File: src/rtl/mult_div_unit.sv
// ---------------------------------------------------------------------------
// mult_div_unit
//
// Execute-stage iterative multiply/divide unit. It owns the architectural
// HI/LO registers. MULT/MULTU/DIV/DIVU run for a fixed latency:
//   - one latch cycle;
//   - WIDTH iteration cycles;
//   - one sign-fixup cycle.
// The pipeline is held through stall_req while an operation runs. MTHI/MTLO
// write HI/LO in a single cycle.
//
// Ports:
//   clk        input   1      rising-edge clock
//   rst        input   1      synchronous active-high reset
//   flush      input   1      synchronous abort of any in-flight operation
//   start      input   1      EX holds a SPECIAL-opcode instruction
//   funct      input   6      instruction funct field
//   operand_1  input   WIDTH  rs value (multiplicand / dividend / MTx source)
//   operand_2  input   WIDTH  rt value (multiplier / divisor)
//   stall_req  output  1      pipeline hold request
//   done       output  1      one-cycle pulse after HI/LO took a mul/div result
//   hi         output  WIDTH  architectural HI register
//   lo         output  WIDTH  architectural LO register
// ---------------------------------------------------------------------------
module mult_div_unit #(
    parameter int WIDTH = 32
) (
    input  logic             clk,
    input  logic             rst,
    input  logic             flush,
    input  logic             start,
    input  logic [5:0]       funct,
    input  logic [WIDTH-1:0] operand_1,
    input  logic [WIDTH-1:0] operand_2,
    output logic             stall_req,
    output logic             done,
    output logic [WIDTH-1:0] hi,
    output logic [WIDTH-1:0] lo
);

    localparam logic [5:0] FUNCT_MTHI  = 6'h11;
    localparam logic [5:0] FUNCT_MTLO  = 6'h13;
    localparam logic [5:0] FUNCT_MULT  = 6'h18;
    localparam logic [5:0] FUNCT_MULTU = 6'h19;
    localparam logic [5:0] FUNCT_DIV   = 6'h1A;
    localparam logic [5:0] FUNCT_DIVU  = 6'h1B;

    localparam logic [1:0] S_IDLE = 2'd0;
    localparam logic [1:0] S_MUL  = 2'd1;
    localparam logic [1:0] S_DIV  = 2'd2;
    localparam logic [1:0] S_FIX  = 2'd3;

    localparam int CNT_W = (WIDTH > 1) ? $clog2(WIDTH) : 1;
    localparam logic [CNT_W-1:0] LAST_ITER = CNT_W'(WIDTH - 1);

    logic [1:0]         state;
    logic [CNT_W-1:0]   count;
    // Shared 2*WIDTH working register:
    //   mul: {partial product, remaining multiplier bits};
    //   div: {partial remainder, dividend/quotient bits}.
    logic [2*WIDTH-1:0] acc;
    // Multiplicand for mul, divisor for div (both as magnitudes).
    logic [WIDTH-1:0]   operand_b;
    logic               neg_q;
    logic               neg_r;
    logic               is_div;

    logic               op_mul;
    logic               op_div;
    logic               op_signed;
    logic               div_zero;
    logic [WIDTH-1:0]   mag_1;
    logic [WIDTH-1:0]   mag_2;

    logic [WIDTH:0]     mul_sum;
    logic [2*WIDTH-1:0] mul_next;
    logic [WIDTH:0]     div_shift;
    logic [WIDTH:0]     div_diff;
    logic [2*WIDTH-1:0] div_next;

    logic [2*WIDTH-1:0] fix_prod;
    logic [WIDTH-1:0]   fix_quo;
    logic [WIDTH-1:0]   fix_rem;

    // Instruction decode and operand magnitudes for the latch cycle.
    // Signed operations work on magnitudes; the sign is restored in FIX.
    always_comb begin
        op_mul    = (funct == FUNCT_MULT) || (funct == FUNCT_MULTU);
        op_div    = (funct == FUNCT_DIV)  || (funct == FUNCT_DIVU);
        op_signed = (funct == FUNCT_MULT) || (funct == FUNCT_DIV);
        div_zero  = (operand_2 == '0);
        mag_1     = (op_signed && operand_1[WIDTH-1]) ? -operand_1 : operand_1;
        mag_2     = (op_signed && operand_2[WIDTH-1]) ? -operand_2 : operand_2;
    end

    // Hold the pipeline for the whole operation. This includes the cycle in
    // which the operation is first presented. HI/LO are readable again in the
    // cycle where done is high.
    always_comb begin
        stall_req = 1'b0;
        if (state != S_IDLE) begin
            stall_req = 1'b1;
        end else if (start && (op_mul || op_div)) begin
            stall_req = 1'b1;
        end
    end

    // One radix-2 shift-add step.
    // The low bit of acc is the current multiplier bit. The carry out of the
    // add shifts into the top of acc.
    always_comb begin
        mul_sum  = {1'b0, acc[2*WIDTH-1:WIDTH]} + (acc[0] ? {1'b0, operand_b} : '0);
        mul_next = {mul_sum, acc[WIDTH-1:1]};
    end

    // One restoring-division step.
    // Shift the next dividend bit into the partial remainder, then trial-
    // subtract the divisor. A non-negative difference sets the quotient bit and
    // is kept. The shifted remainder can use WIDTH+1 bits, so the trial is done
    // at that width.
    always_comb begin
        div_shift = acc[2*WIDTH-1:WIDTH-1];
        div_diff  = div_shift - {1'b0, operand_b};
        if (!div_diff[WIDTH]) begin
            div_next = {div_diff[WIDTH-1:0], acc[WIDTH-2:0], 1'b1};
        end else begin
            div_next = {div_shift[WIDTH-1:0], acc[WIDTH-2:0], 1'b0};
        end
    end

    // Final two's-complement fixup.
    // The quotient and remainder are negated independently of each other.
    always_comb begin
        fix_prod = neg_q ? -acc : acc;
        fix_quo  = neg_q ? -acc[WIDTH-1:0] : acc[WIDTH-1:0];
        fix_rem  = neg_r ? -acc[2*WIDTH-1:WIDTH] : acc[2*WIDTH-1:WIDTH];
    end

    // Main sequencer and HI/LO ownership.
    // rst beats flush, and flush beats everything else. A flush drops the
    // operation in flight and any start in the same cycle, including MTHI/MTLO.
    always_ff @(posedge clk) begin
        if (rst) begin
            state     <= S_IDLE;
            count     <= '0;
            acc       <= '0;
            operand_b <= '0;
            neg_q     <= 1'b0;
            neg_r     <= 1'b0;
            is_div    <= 1'b0;
            hi        <= '0;
            lo        <= '0;
            done      <= 1'b0;
        end else begin
            done <= 1'b0;
            if (flush) begin
                state <= S_IDLE;
                count <= '0;
            end else begin
                case (state)
                    S_IDLE: begin
                        if (start) begin
                            if (op_mul) begin
                                acc       <= {{WIDTH{1'b0}}, mag_2};
                                operand_b <= mag_1;
                                neg_q     <= op_signed && (operand_1[WIDTH-1] ^ operand_2[WIDTH-1]);
                                neg_r     <= 1'b0;
                                is_div    <= 1'b0;
                                count     <= '0;
                                state     <= S_MUL;
                            end else if (op_div) begin
                                // With a zero divisor, restoring division yields
                                // an all-ones quotient and the dividend as the
                                // remainder. Latching the raw dividend with the
                                // fixup disabled makes HI the original operand_1.
                                acc       <= {{WIDTH{1'b0}}, div_zero ? operand_1 : mag_1};
                                operand_b <= mag_2;
                                neg_q     <= !div_zero && op_signed &&
                                             (operand_1[WIDTH-1] ^ operand_2[WIDTH-1]);
                                neg_r     <= !div_zero && op_signed && operand_1[WIDTH-1];
                                is_div    <= 1'b1;
                                count     <= '0;
                                state     <= S_DIV;
                            end else if (funct == FUNCT_MTHI) begin
                                hi <= operand_1;
                            end else if (funct == FUNCT_MTLO) begin
                                lo <= operand_1;
                            end
                        end
                    end
                    S_MUL: begin
                        acc <= mul_next;
                        if (count == LAST_ITER) begin
                            count <= '0;
                            state <= S_FIX;
                        end else begin
                            count <= count + CNT_W'(1);
                        end
                    end
                    S_DIV: begin
                        acc <= div_next;
                        if (count == LAST_ITER) begin
                            count <= '0;
                            state <= S_FIX;
                        end else begin
                            count <= count + CNT_W'(1);
                        end
                    end
                    S_FIX: begin
                        if (is_div) begin
                            lo <= fix_quo;
                            hi <= fix_rem;
                        end else begin
                            {hi, lo} <= fix_prod;
                        end
                        done  <= 1'b1;
                        state <= S_IDLE;
                    end
                    default: begin
                        state <= S_IDLE;
                        count <= '0;
                    end
                endcase
            end
        end
    end

endmodule

File: config.mk
export PLATFORM = asap7
export DESIGN_NAME = mult_div_unit
export DESIGN_NICKNAME = d
export VERILOG_FILES = /design/src/rtl/mult_div_unit.sv
export SDC_FILE = /design/constraint.sdc
export NUM_CORES = 1
export LEC_CHECK = 0
export BUFFER_PORTS_ARGS = -buffer_cell BUFx2_ASAP7_75t_R
export CAP_MARGIN = 20
export CORE_UTILIZATION = 30
export CORNER = WC
export DETAILED_ROUTE_END_ITERATION = 12
export SYNTH_ARGS = -nofsm -noshare
export SYNTH_HDL_FRONTEND = slang
export SYNTH_SLANG_ARGS = --single-unit
export TNS_END_PERCENT = 1
File: constraint.sdc
# times in ps, capacitances in fF
create_clock -name clk -period 1050 [get_ports clk]
set_input_delay 210 -clock clk [delete_from_list [all_inputs] [get_ports clk]]
set_output_delay 210 -clock clk [all_outputs]
set_load 10 [all_outputs]
**Word level (Yosys, flattened, before mapping)**

Cells that the tools add are included.
W data, S select, Z words.

- Output and inout bits: 66
- Bits in registers: 171
- Memory bits (writable): 0
- Memories: 0
- Latch bits: 0
- Bits of input ports: 74
- Logic and storage cells: 111
- Bits in read-only memories: 0

- Bitwise operators: 2
- Multiplexer cells: 46
- Add/sub/neg operators: 8
- Order comparisons: 0
- Equal/unequal tests: 18
- Div/mod/pow operators: 0
- $mul: 0
- Shift-type cells: 0
- Reductions and logical operators: 27

Operator list:

| kind | count |
|---|---|
| $mux W32 | 19 |
| $mux W64 | 5 |
| $pmux W64 S3 | 1 |
| $neg A32 Y32 | 4 |
| $pmux W32 S2 | 2 |
| $neg A64 Y64 | 1 |
| $eq A6 B5 Y1 const B | 6 |
| $add A32 B32 Y33 | 1 |
| $sub A33 B32 Y33 | 1 |
| $logic_not A32 Y1 | 1 |
| $mux W5 | 4 |
| $ne A2 B2 Y1 const B | 6 |
| $pmux W5 S2 | 1 |
| $mux W1 | 9 |
| $mux W2 | 4 |
| $reduce_and A4 Y1 | 2 |
| $reduce_bool A2 Y1 | 4 |
| $logic_and A1 B1 Y1 | 7 |
| $reduce_and A7 Y1 | 1 |
| $pmux W2 S3 | 1 |
| $reduce_and A3 Y1 | 2 |
| $reduce_and A6 Y1 | 1 |
| $add A5 B1 Y5 const B | 1 |
| $eq A5 B5 Y1 const B | 1 |
| other kinds (11) | 16 |

**Depth between registers and ports, before layout**

Gate-level depths: netlist (run 1).

- Word-level depth: 9
- Mapped depth: 18
- Gate-level depth less buffers: 12

**Worst setup path before layout (run 1)**

Ideal clock, no wire load.

- Path kind: register -> register
- Start: register acc[0]
- End: register acc[63]
- Cell stages (with the launch flop): 19
- Path buffers: 6
- Path slack: 85.4 ps
- Required time: 1022.4 ps
- Clock period less this slack: 964.6 ps
- Arrival time: 937.1 ps
- Cell sequence: DFFHQNx1 BUFx2 BUFx2 BUFx2 BUFx2 BUFx2 NOR2x1 FAx1 OR2x2 MAJx2 OA21x2 OA211x2 OR4x1 OR3x1 OA211x2 OAI21x1 AND5x1 OA211x2 BUFx2

- Longest elaborated chain between the ends: 3

RTL lines:

| what | RTL line | RTL |
|---|---|---|
| start: declaration | 61 | `logic [2*WIDTH-1:0] acc;` |
| start signal: assignment | 164 | `acc <= {{WIDTH{1'b0}}, mag_2};` |
| start signal: assignment | 176 | `acc <= {{WIDTH{1'b0}}, div_zero ? operand_1 : mag_1};` |
| start signal: assignment | 192 | `acc <= mul_next;` |
| $mux W32 | 112 | `mul_sum = {1'b0, acc[2*WIDTH-1:WIDTH]} + (acc[0] ? {1'b0, operand_b} : '0);` |
| $add A32 B32 Y33 | 112 |  |
| $pmux W64 S3 | 160 | `case (state)` |

Every way passes these cells.
A chain may end at the register's enable or synchronous reset.

**Worst setup path in the final report (run 1)**

Ends and elaborated chain as after synthesis.

==> results.json, run 1 <==
{
  "outcome": "finished clean",
  "crit_type": "reg -> reg",
  "grt_usage": 0.103,
  "cp-end-kind": "flop",
  "cts_buffer_depth": 2,
  "drv_cap": 0,
  "p_per_area_nw_per_um2": 1580,
  "leakagePower_nw": 4360,
  "netlist_area_um2": 284,
  "holdWs_ps": 86.8,
  "postCtsSetupBuffers": 0,
  "num-fill-cells": 4544,
  "r2r-end": "acc[63]$_SDFFE_PP0P_",
  "tns_ps": 0,
  "routedWlPerCell_um": 3.53,
  "dp_hpwl_mm": 7.37,
  "synth_seq_area_share": 0.176,
  "cts_max_level": 4,
  "ff2ff_path_depth": 12,
  "ff2ff_setup_slack_ps": 190,
  "area_delta_synth_final_pct": 4.27,
  "fp.dieH_um": 32.8,
  "clkSinkCount": 171,
  "num_antenna_cells": 0,
  "cts_resized": 0,
  "hold_end": "lo[16]$_SDFFE_PP0P_",
  "grt_pass1_wl_mm": 13.3,
  "drive_gt1_frac": 0.473,
  "initial_core_util": 0.303,
  "dieArea_um2": 1070,
  "die_width_um": 32.8,
  "rows": 113,
  "insertion_delay_ps": 122,
  "worstHoldPathCells": 1,
  "layout_common_cells": "237 x AO21x1, 226 x XNOR2x2, 199 x BUFx2, 169 x DFFHQNx1, 167 x OA21x2",
  "hp-class": "reg -> reg",
  "crit_path_max_fanout": 50,
  "clkTransAtPathRegs_ps": 22,
  "grt_max_degree": 61,
  "synth_cell_types": 41,
  "ios": 140,
  "cp.required_ps": 1148,
  "postSynthAreaPerCell_um2": 0.116,
  "critPathArrivalTime_ps": 958,
  "ys.warnings.count": 1,
  "synth_top_area_cell": "DFFHQNx1",
  "wl_mm": 9.52,
  "vias": 24000,
  "core_area_um2": 937,
  "yosys-top-cells-area": "DFFHQNx1 18%, XNOR2x2 13%, AO21x1 7.4%",
  "hold_start": "lo[16]$_SDFFE_PP0P_",
  "yosys_register_bits": 171,
  "grt_pass1_vias": 19900,
  "multi_input_area_um2": 207,
  "drc": 0,
  "first_pass_iters": 4,
  "syn_nets": 2519,
  "layout_commonest_cell": "AO21x1",
  "dr.first_iter.drc_count": 668,
  "overflow": 0,
  "io_buffers": 139,
  "fin_skew_ps": 10.2,
  "synth_top_area_share": 0.176,
  "min_period_ps": 860,
  "rsz0062_at_grt": "false",
  "vdd_drop_max_mv": 1.27,
  "startpoint_type": "flop",
  "period_share": 0.819,
  "cts_tree": "done",
  "cts_hold_buf": 0,
  "setup_viol": 0,
  "viasPerCell": 8.90,
  "syn_inst": 2443,
  "postRouteAntennaNets": 0,
  "seqCellArea_um2": 49.9,
  "drv_slew": 0,
  "slew_headroom": 0.0908,
  "worst_slew_pin_slew_ps": 291,
  "globalplace.congestion": 0.628,
  "cts_buffers": 17,
  "timing.fmax_ghz": 1.16,
  "finalHoldViolations": 0,
  "cts_root_buf": "BUFx8",
  "finalNetCount": 2480,
  "reg2reg_from": "acc[0]$_SDFFE_PP0P_"
}
-- per-layer routing --
metal  up-vias  wire (um)  GRT usage
M7           -          0          0
M4         189       1250     0.0415
M5           2        213     0.0190
M6           0          0          0
M3        1819       4250      0.190
M2       13500       3810      0.253
M1        8554          -          -
-- per-stage QoR --
step,worst slack (ps),std cells,cell area (um^2),utilization,total power (W)
3_5_place_dp,106,2668,288,0.308,0.000293
5_1_grt,176,2700,296,0.316,0.000477
2_1_floorplan,85.4,2443,284,-,0.000271
3_3_place_gp,113,2668,288,0.308,0.000293
6_report,190,2700,296,0.316,0.000467
4_1_cts,202,2700,296,0.316,0.000466
-- worst max path at each step --
stage,start,end,slack (ps),depth (start not counted)
final,acc[0]$_SDFFE_PP0P_,acc[63]$_SDFFE_PP0P_,190,12
after global routing,acc[0]$_SDFFE_PP0P_,acc[63]$_SDFFE_PP0P_,176,12
after CTS,acc[0]$_SDFFE_PP0P_,acc[63]$_SDFFE_PP0P_,202,12
after detailed placement,operand_2[0],acc[12]$_SDFFE_PP0P_,106,11
after global placement,operand_2[0],acc[12]$_SDFFE_PP0P_,113,11
after floorplan,acc[0]$_SDFFE_PP0P_,acc[63]$_SDFFE_PP0P_,85,18
-- report_power, final --
part	switching, W	total [W]	internal (W)
registers	0.00000373	0.000159	0.000155
logic	0.0000661	0.000131	0.0000614
clock network	0.0000758	0.000177	0.000101
-- cell type report --
type	count	share of cell area
clock buffers	20	0.0200
multi-input cells	1833	0.699
clock inverters	12	0.00620
repair buffers	212	0.0537
inverters	169	0.0252
well taps	283	0.0279
flip-flops and latches	171	0.169
-- registers in the layout (all words and copies together), names as in the netlist --
| signal | cells |
|---|---|
| lo | 32 |
| done | 1 |
| operand_b | 32 |
| hi | 32 |
| acc | 64 |
| neg_q | 1 |
| state | 2 |
| neg_r | 1 |
| is_div | 1 |
| count | 5 |
-- logic make-up (layout without fill, tap and decap cells) --
| family | count (synthesis) | after routing | share of synthesized area |
|---|---|---|---|
| AOI/OAI and AO/OA | 802 | 802 | 0.328 |
| xor gates and xnor gates | 254 | 254 | 0.144 |
| adders and majority gates | 32 | 32 | 0.0153 |
| buffers and inverters | 439 | 413 | 0.0961 |
| DFF | 171 | 171 | 0.176 |
| and+or+nand+nor | 745 | 745 | 0.241 |
-- worst max-delay path, cell delays in order, from the launching register on --
cell and delay [ps]:
DFFHQNx3 163, BUFx5 88, BUFx5 98, OAI21x1 34
AND2x2 40, NAND2x1 17, OA211x2 60, OR4x1 77
OR3x1 51, OA211x2 68, OAI21x1 24, AND5x1 63
OA211x2 41
-- cell usage after synthesis --
library cell / count
OA211x2: 139
OA222x2: 27
AND5x1: 17
NOR3x1: 11
BUFx3: 5
OR5x1: 11
XOR2x2: 27
AOI221x1: 10
OR2x2: 79
OA22x2: 21
AO211x2: 4
NOR2x1: 102
AOI21x1: 30
OAI22x1: 11
AO222x2: 2
AND4x1: 48
AO31x2: 4
AO221x1: 24
AO32x1: 15
OA21x2: 167
OA33x2: 3
XNOR2x1: 1
OAI21x1: 32
NAND2x1: 90
AND3x1: 85
AO22x1: 19
AOI211x1: 42
MAJx2: 30
OA31x2: 11
AO21x1: 239
OR4x1: 30
AOI22x1: 2
XNOR2x2: 226
NAND3x1: 7
FAx1: 2
INVx1: 169
OR3x1: 113
BUFx2: 263
AND2x2: 152
DFFHQNx1: 171
BUFx6f: 2
Power figures use the tool's default switching activity.
==> run 2, diff against run 1 <==
- clock period: 1050 -> 713 ps (I/O delays scaled with it)
==> run 2 against run 1 <==
- the flow now finishes with violations (setup timing)
- clock-buffer cell count decreased by 1
- critical path depth unchanged
- global-route usage grew 0.29 points
- die area unchanged
- first-iteration DRC count increased by 11%
- wire length up 2.0%
- final cell count increased by 7.9%
- utilization rose by 2.1 points
- combinational power rose by 63%
- power up 54%
- hold slack lost 4.7 ps
- clock skew up 3.9 ps
- critical endpoint is now acc[61]$_SDFFE_PP0P_
- largest cell class unchanged
==> results.json, run 2 (synthesized netlist as in run 1, its figures left out) <==
{
  "cp.required_ps": 825,
  "postCtsSetupBuffers": 0,
  "viasPerCell": 8.62,
  "clkTransAtPathRegs_ps": 27,
  "die_width_um": 32.8,
  "cts_hold_buf": 0,
  "finalNetCount": 2692,
  "rsz0062_at_grt": "true",
  "grt_max_degree": 63,
  "drv_cap": 0,
  "dp_slack_ps": -33.4,
  "dp_hpwl_mm": 7.82,
  "layout_commonest_cell": "BUFx2",
  "outcome": "complete, but fails checks",
  "cts_max_level": 4,
  "dieArea_um2": 1070,
  "p_per_area_nw_per_um2": 2290,
  "setup_viol": 14,
  "dr.first_iter.drc_count": 740,
  "slew_headroom": 0.211,
  "fin_skew_ps": 14.1,
  "fin_util": 0.336,
  "critPathArrivalTime_ps": 853,
  "design_area_um2": 315,
  "finalHoldViolations": 0,
  "placed_area_um2": 305,
  "cts_tree": "done",
  "grt_pass1_wl_mm": 13.6,
  "wl_m3_mm": 4.33,
  "fp.dieH_um": 32.8,
  "rows": 113,
  "cts_buffers": 17,
  "hp-class": "in -> reg",
  "overflow": 0,
  "vias": 25100,
  "drc": 0,
  "drv_slew": 0,
  "ff2ff_setup_slack_ps": -28,
  "clkSinkCount": 171,
  "crit_type": "reg -> reg",
  "drive_gt1_frac": 0.516,
  "globalplace.congestion": 0.661,
  "period_share": 1.04,
  "holdWs_ps": 82.1,
  "num_antenna_cells": 0,
  "first_pass_iters": 5,
  "io_buffers": 139,
  "grt_usage": 0.106,
  "vdd_drop_max_mv": 2.11,
  "postRouteAntennaNets": 0,
  "violations": "setup timing",
  "startpoint_type": "flop",
  "layout_common_cells": "379 x BUFx2, 237 x AO21x1, 226 x XNOR2x2, 168 x DFFHQNx1",
  "grt_pass1_vias": 21000,
  "insertion_delay_ps": 126,
  "worst_slew_pin_slew_ps": 252,
  "setup_ws_ps": -27.6,
  "wl_mm": 9.71,
  "ios": 140,
  "timing.fmax_ghz": 1.35,
  "cts_root_buf": "BUFx8",
  "area_delta_synth_final_pct": 11.0,
  "min_period_ps": 741,
  "routedWlPerCell_um": 3.33,
  "dr_wl_m4_mm": 1.44,
  "cp-end-kind": "flop",
  "largest_reg_flops": 64,
  "crit_path_max_fanout": 46,
  "regMostFlops": "acc",
  "initial_core_util": 0.303,
  "leakagePower_nw": 4780,
  "drt-m2-wl_mm": 3.70,
  "cts_buffer_depth": 2,
  "core_area_um2": 937
}
[run 2: cell count changes in the layout (fill, tap and decap cells not counted), moves of 2 or more]
cell,before,now
BUFx5,4,1
BUFx3,6,19
CKINVDCx9p33,0,2
BUFx6f,2,23
INVx6,3,1
BUFx2,199,379
CKINVDCx10,0,3
INVx3,5,1
BUFx10,3,1
[run 2: final timing paths]
check        depth (start not counted)                    end           startpoint
min                                  3  count[3]$_SDFFE_PP0P_                flush
max                                 12   acc[61]$_SDFFE_PP0P_  acc[0]$_SDFFE_PP0P_
min reg2reg                          1    lo[17]$_SDFFE_PP0P_  lo[17]$_SDFFE_PP0P_
max reg2reg                         12   acc[61]$_SDFFE_PP0P_  acc[0]$_SDFFE_PP0P_
[run 2: metrics by stage]
stage / std cells / TNS (ps) / power (W)
after detailed placement: 2880 / -395 / 0.000449
after floorplan: 2443 / -1397 / 0.000397
final: 2912 / -146 / 0.000722
after CTS: 2912 / -24.9 / 0.000719
after global routing: 2912 / -463 / 0.000737
after global placement: 2880 / -297 / 0.000449
[run 2: worst max-delay path, cell delays in order (launching register included)]
cell	delay, ps
DFFHQNx3	125
BUFx6f	54
BUFx10	58
OA21x2	53
OR4x1	64
OA22x2	48
OA21x2	38
OA22x2	45
AND3x1	29
OA211x2	54
OR3x1	60
AO21x1	39
OA21x2	37
[run 2: final cells by class]
class                      count  area, um^2
tap                          283        8.25
fill                        4576         622
multi-input combinational   1833         207
sequential                   171        49.9
clock inverter                13        3.85
clock buffer                  19        5.86
timing repair buffer         424        33.1
inverter                     169        7.44
[run 2: power breakdown]
group          total (W)  internal (W)  switching [W]
registers       0.000231      0.000228     0.00000289
clock network   0.000277      0.000153       0.000123
logic           0.000214      0.000104       0.000106
total           0.000722      0.000485       0.000232
[run 2: timing repair]
| action | in CTS | in global routing |
|---|---|---|
| gates resized for setup | 4 | 2 |
| endpoints found under the setup margin | 11 | 31 |
| pin swaps | 7 | 8 |
[run 2: routing by layer]
metal / share of wire / global-route usage / vias to the layer above
M4: 0.15 / 0.0480 / 193
M3: 0.45 / 0.197 / 1935
M6: 0.00093 / 0.0000576 / 6
M5: 0.021 / 0.0166 / 15
M7: 0.0029 / 0.00274 / -
M2: 0.38 / 0.254 / 14000
M1: - / - / 8977
==> run 3, diff against run 2 <==
- REMOVE_ABC_BUFFERS: not set -> 1
==> run 3 against run 2 <==
- the run still ends with setup timing unresolved
- via count is 1.8% lower
- die area stayed put
- critical path type unchanged
- register-to-register slack worse by 5 ps
==> results.json, run 3 (synthesized netlist as in run 1, its figures left out) <==
{
  "drc": 0,
  "clkTransAtPathRegs_ps": 22,
  "timing.fmax_ghz": 1.34,
  "dieArea_um2": 1070,
  "outcome": "complete, but fails checks",
  "drv_slew": 0,
  "tns_ps": -184,
  "vdd_drop_max_mv": 2.18,
  "placed_area_um2": 306,
  "regMostFlops": "acc",
  "design_area_um2": 316,
  "grt_max_degree": 53,
  "drv_cap": 0,
  "critPathSlowestCell": "DFFHQNx3",
  "vias": 24700,
  "layout_commonest_cell": "BUFx2",
  "viasPerCell": 8.43,
  "cts_root_buf": "BUFx8",
  "largest_reg_flops": 64,
  "min_period_ps": 745,
  "drt-m2-wl_mm": 3.53,
  "period_share": 1.05,
  "startpoint_type": "flop",
  "layout_common_cells": "385 x BUFx2, 236 x AO21x1, 226 x XNOR2x2, 169 x DFFHQNx1, 167 x OA21x2",
  "dr.first_iter.drc_count": 699,
  "rows": 113,
  "cts_buffer_depth": 2,
  "fin_util": 0.337,
  "drive_gt1_frac": 0.520,
  "place_inst": 2889,
  "crit_type": "reg -> reg",
  "wl_m3_mm": 4.38,
  "grt_pass1_wl_mm": 12.9,
  "grt_pass1_vias": 20600,
  "cp.required_ps": 810,
  "rsz0062_at_grt": "true",
  "dp_slack_ps": -60.2,
  "setup_ws_ps": -32.5,
  "area_delta_synth_final_pct": 11.3,
  "core_area_um2": 937,
  "fp.dieH_um": 32.8,
  "critPathArrivalTime_ps": 843,
  "die_width_um": 32.8,
  "cp-end-kind": "flop",
  "initial_core_util": 0.303,
  "cts_buffers": 17,
  "clkSinkCount": 171,
  "dr_wl_m4_mm": 1.05,
  "fin_cells": 2924,
  "leakagePower_nw": 4820,
  "grt_usage": 0.0985,
  "dp_hpwl_mm": 7.14,
  "slew_headroom": 0.263,
  "worst_slew_pin_slew_ps": 236,
  "cts_max_level": 4,
  "io_buffers": 139,
  "violations": "setup timing",
  "postRouteAntennaNets": 0,
  "hp-class": "in -> reg",
  "path_buf_inv": 0,
  "routedWlPerCell_um": 3.11,
  "critPathMaxStageDelay_ps": 133,
  "finalNetCount": 2704,
  "finalHoldViolations": 0,
  "path_delay_family": "simple AND/OR/NAND/NOR gates",
  "first_pass_iters": 4,
  "setup_viol": 16,
  "num_antenna_cells": 0,
  "crit_path_cell_trace": "NOR3x2, FAx1, OR2x2, MAJx2, OA21x2, OA211x2, OR4x1, OR3x1, OA211x2, OAI21x1, AND5x1, OA211x2",
  "overflow": 0,
  "insertion_delay_ps": 124,
  "cpMostUsedCell": "OA211x2",
  "fin_skew_ps": 13.6,
  "globalplace.congestion": 0.629,
  "p_per_area_nw_per_um2": 2240,
  "ios": 140,
  "cts_tree": "done",
  "wl_mm": 9.10,
  "crit_path_max_fanout": 4
}
run 3: cell count changes in the layout (fill, tap and decap cells not counted), sizes merged:
| cell | previous run | this run |
|---|---|---|
| BUF | 443 | 457 |
| CKINVDC | 10 | 4 |
| INV | 172 | 176 |
run 3: stage by stage:
step	power, W	hold WS [ps]
floorplan	0.000385	81.8
global placement	0.000438	85.9
detailed placement	0.000438	85.5
CTS	0.000705	81.1
global route	0.000724	76.0
finish	0.000709	81.7
run 3: area by class of cell:
cell class / instances / area, um^2
Clock buffer: 21 / 6.50
Fill cell: 4508 / 621
Multi-Input combinational cell: 1833 / 208
Tap cell: 283 / 8.25
Clock inverter: 11 / 1.95
Inverter: 169 / 7.45
Timing Repair Buffer: 436 / 34.4
Sequential cell: 171 / 49.9
run 3: power breakdown:
part | internal [W] | total, W | switching, W
clock | 0.000162 | 0.000272 | 0.000110
sequential | 0.000228 | 0.000232 | 0.00000343
combinational | 0.000101 | 0.000204 | 0.0000994
run 3: worst paths after layout:
check	from	slack, ps	endpoint	cells past startpoint
setup / recovery	acc[0]$_SDFFE_PP0P_	-32	acc[63]$_SDFFE_PP0P_	12
hold / removal	rst	82	count[3]$_SDFFE_PP0P_	3
setup reg to reg	acc[0]$_SDFFE_PP0P_	-32	acc[63]$_SDFFE_PP0P_	12
hold reg to reg	lo[25]$_SDFFE_PP0P_	85	lo[25]$_SDFFE_PP0P_	1
run 3: metal layers:
metal / part of all wire / vias to the layer above / GRT usage
M7: 0 / - / 0
M6: 0.00011 / 0 / 0
M5: 0.015 / 6 / 0.0127
M4: 0.12 / 160 / 0.0313
M3: 0.48 / 1759 / 0.198
M2: 0.39 / 13700 / 0.236
M1: - / 9000 / -
run 3: timing repair:
action / 4_1_cts / 5_1_grt
setup endpoints to repair: 20 / 35
resized for setup: 2 / 18
pin swaps: 2 / 16
setup buffers: 0 / 3
hold buffers: 0 / 0
run 3: worst register-to-register path, stage delays in order, from the launching register on:
cell and delay (ps):
DFFHQNx3 133, NOR3x2 30, FAx1 47, OR2x2 47, MAJx2 39, OA21x2 41
OA211x2 60, OR4x1 77, OR3x1 49, OA211x2 72, OAI21x1 26, AND5x1 62
OA211x2 40
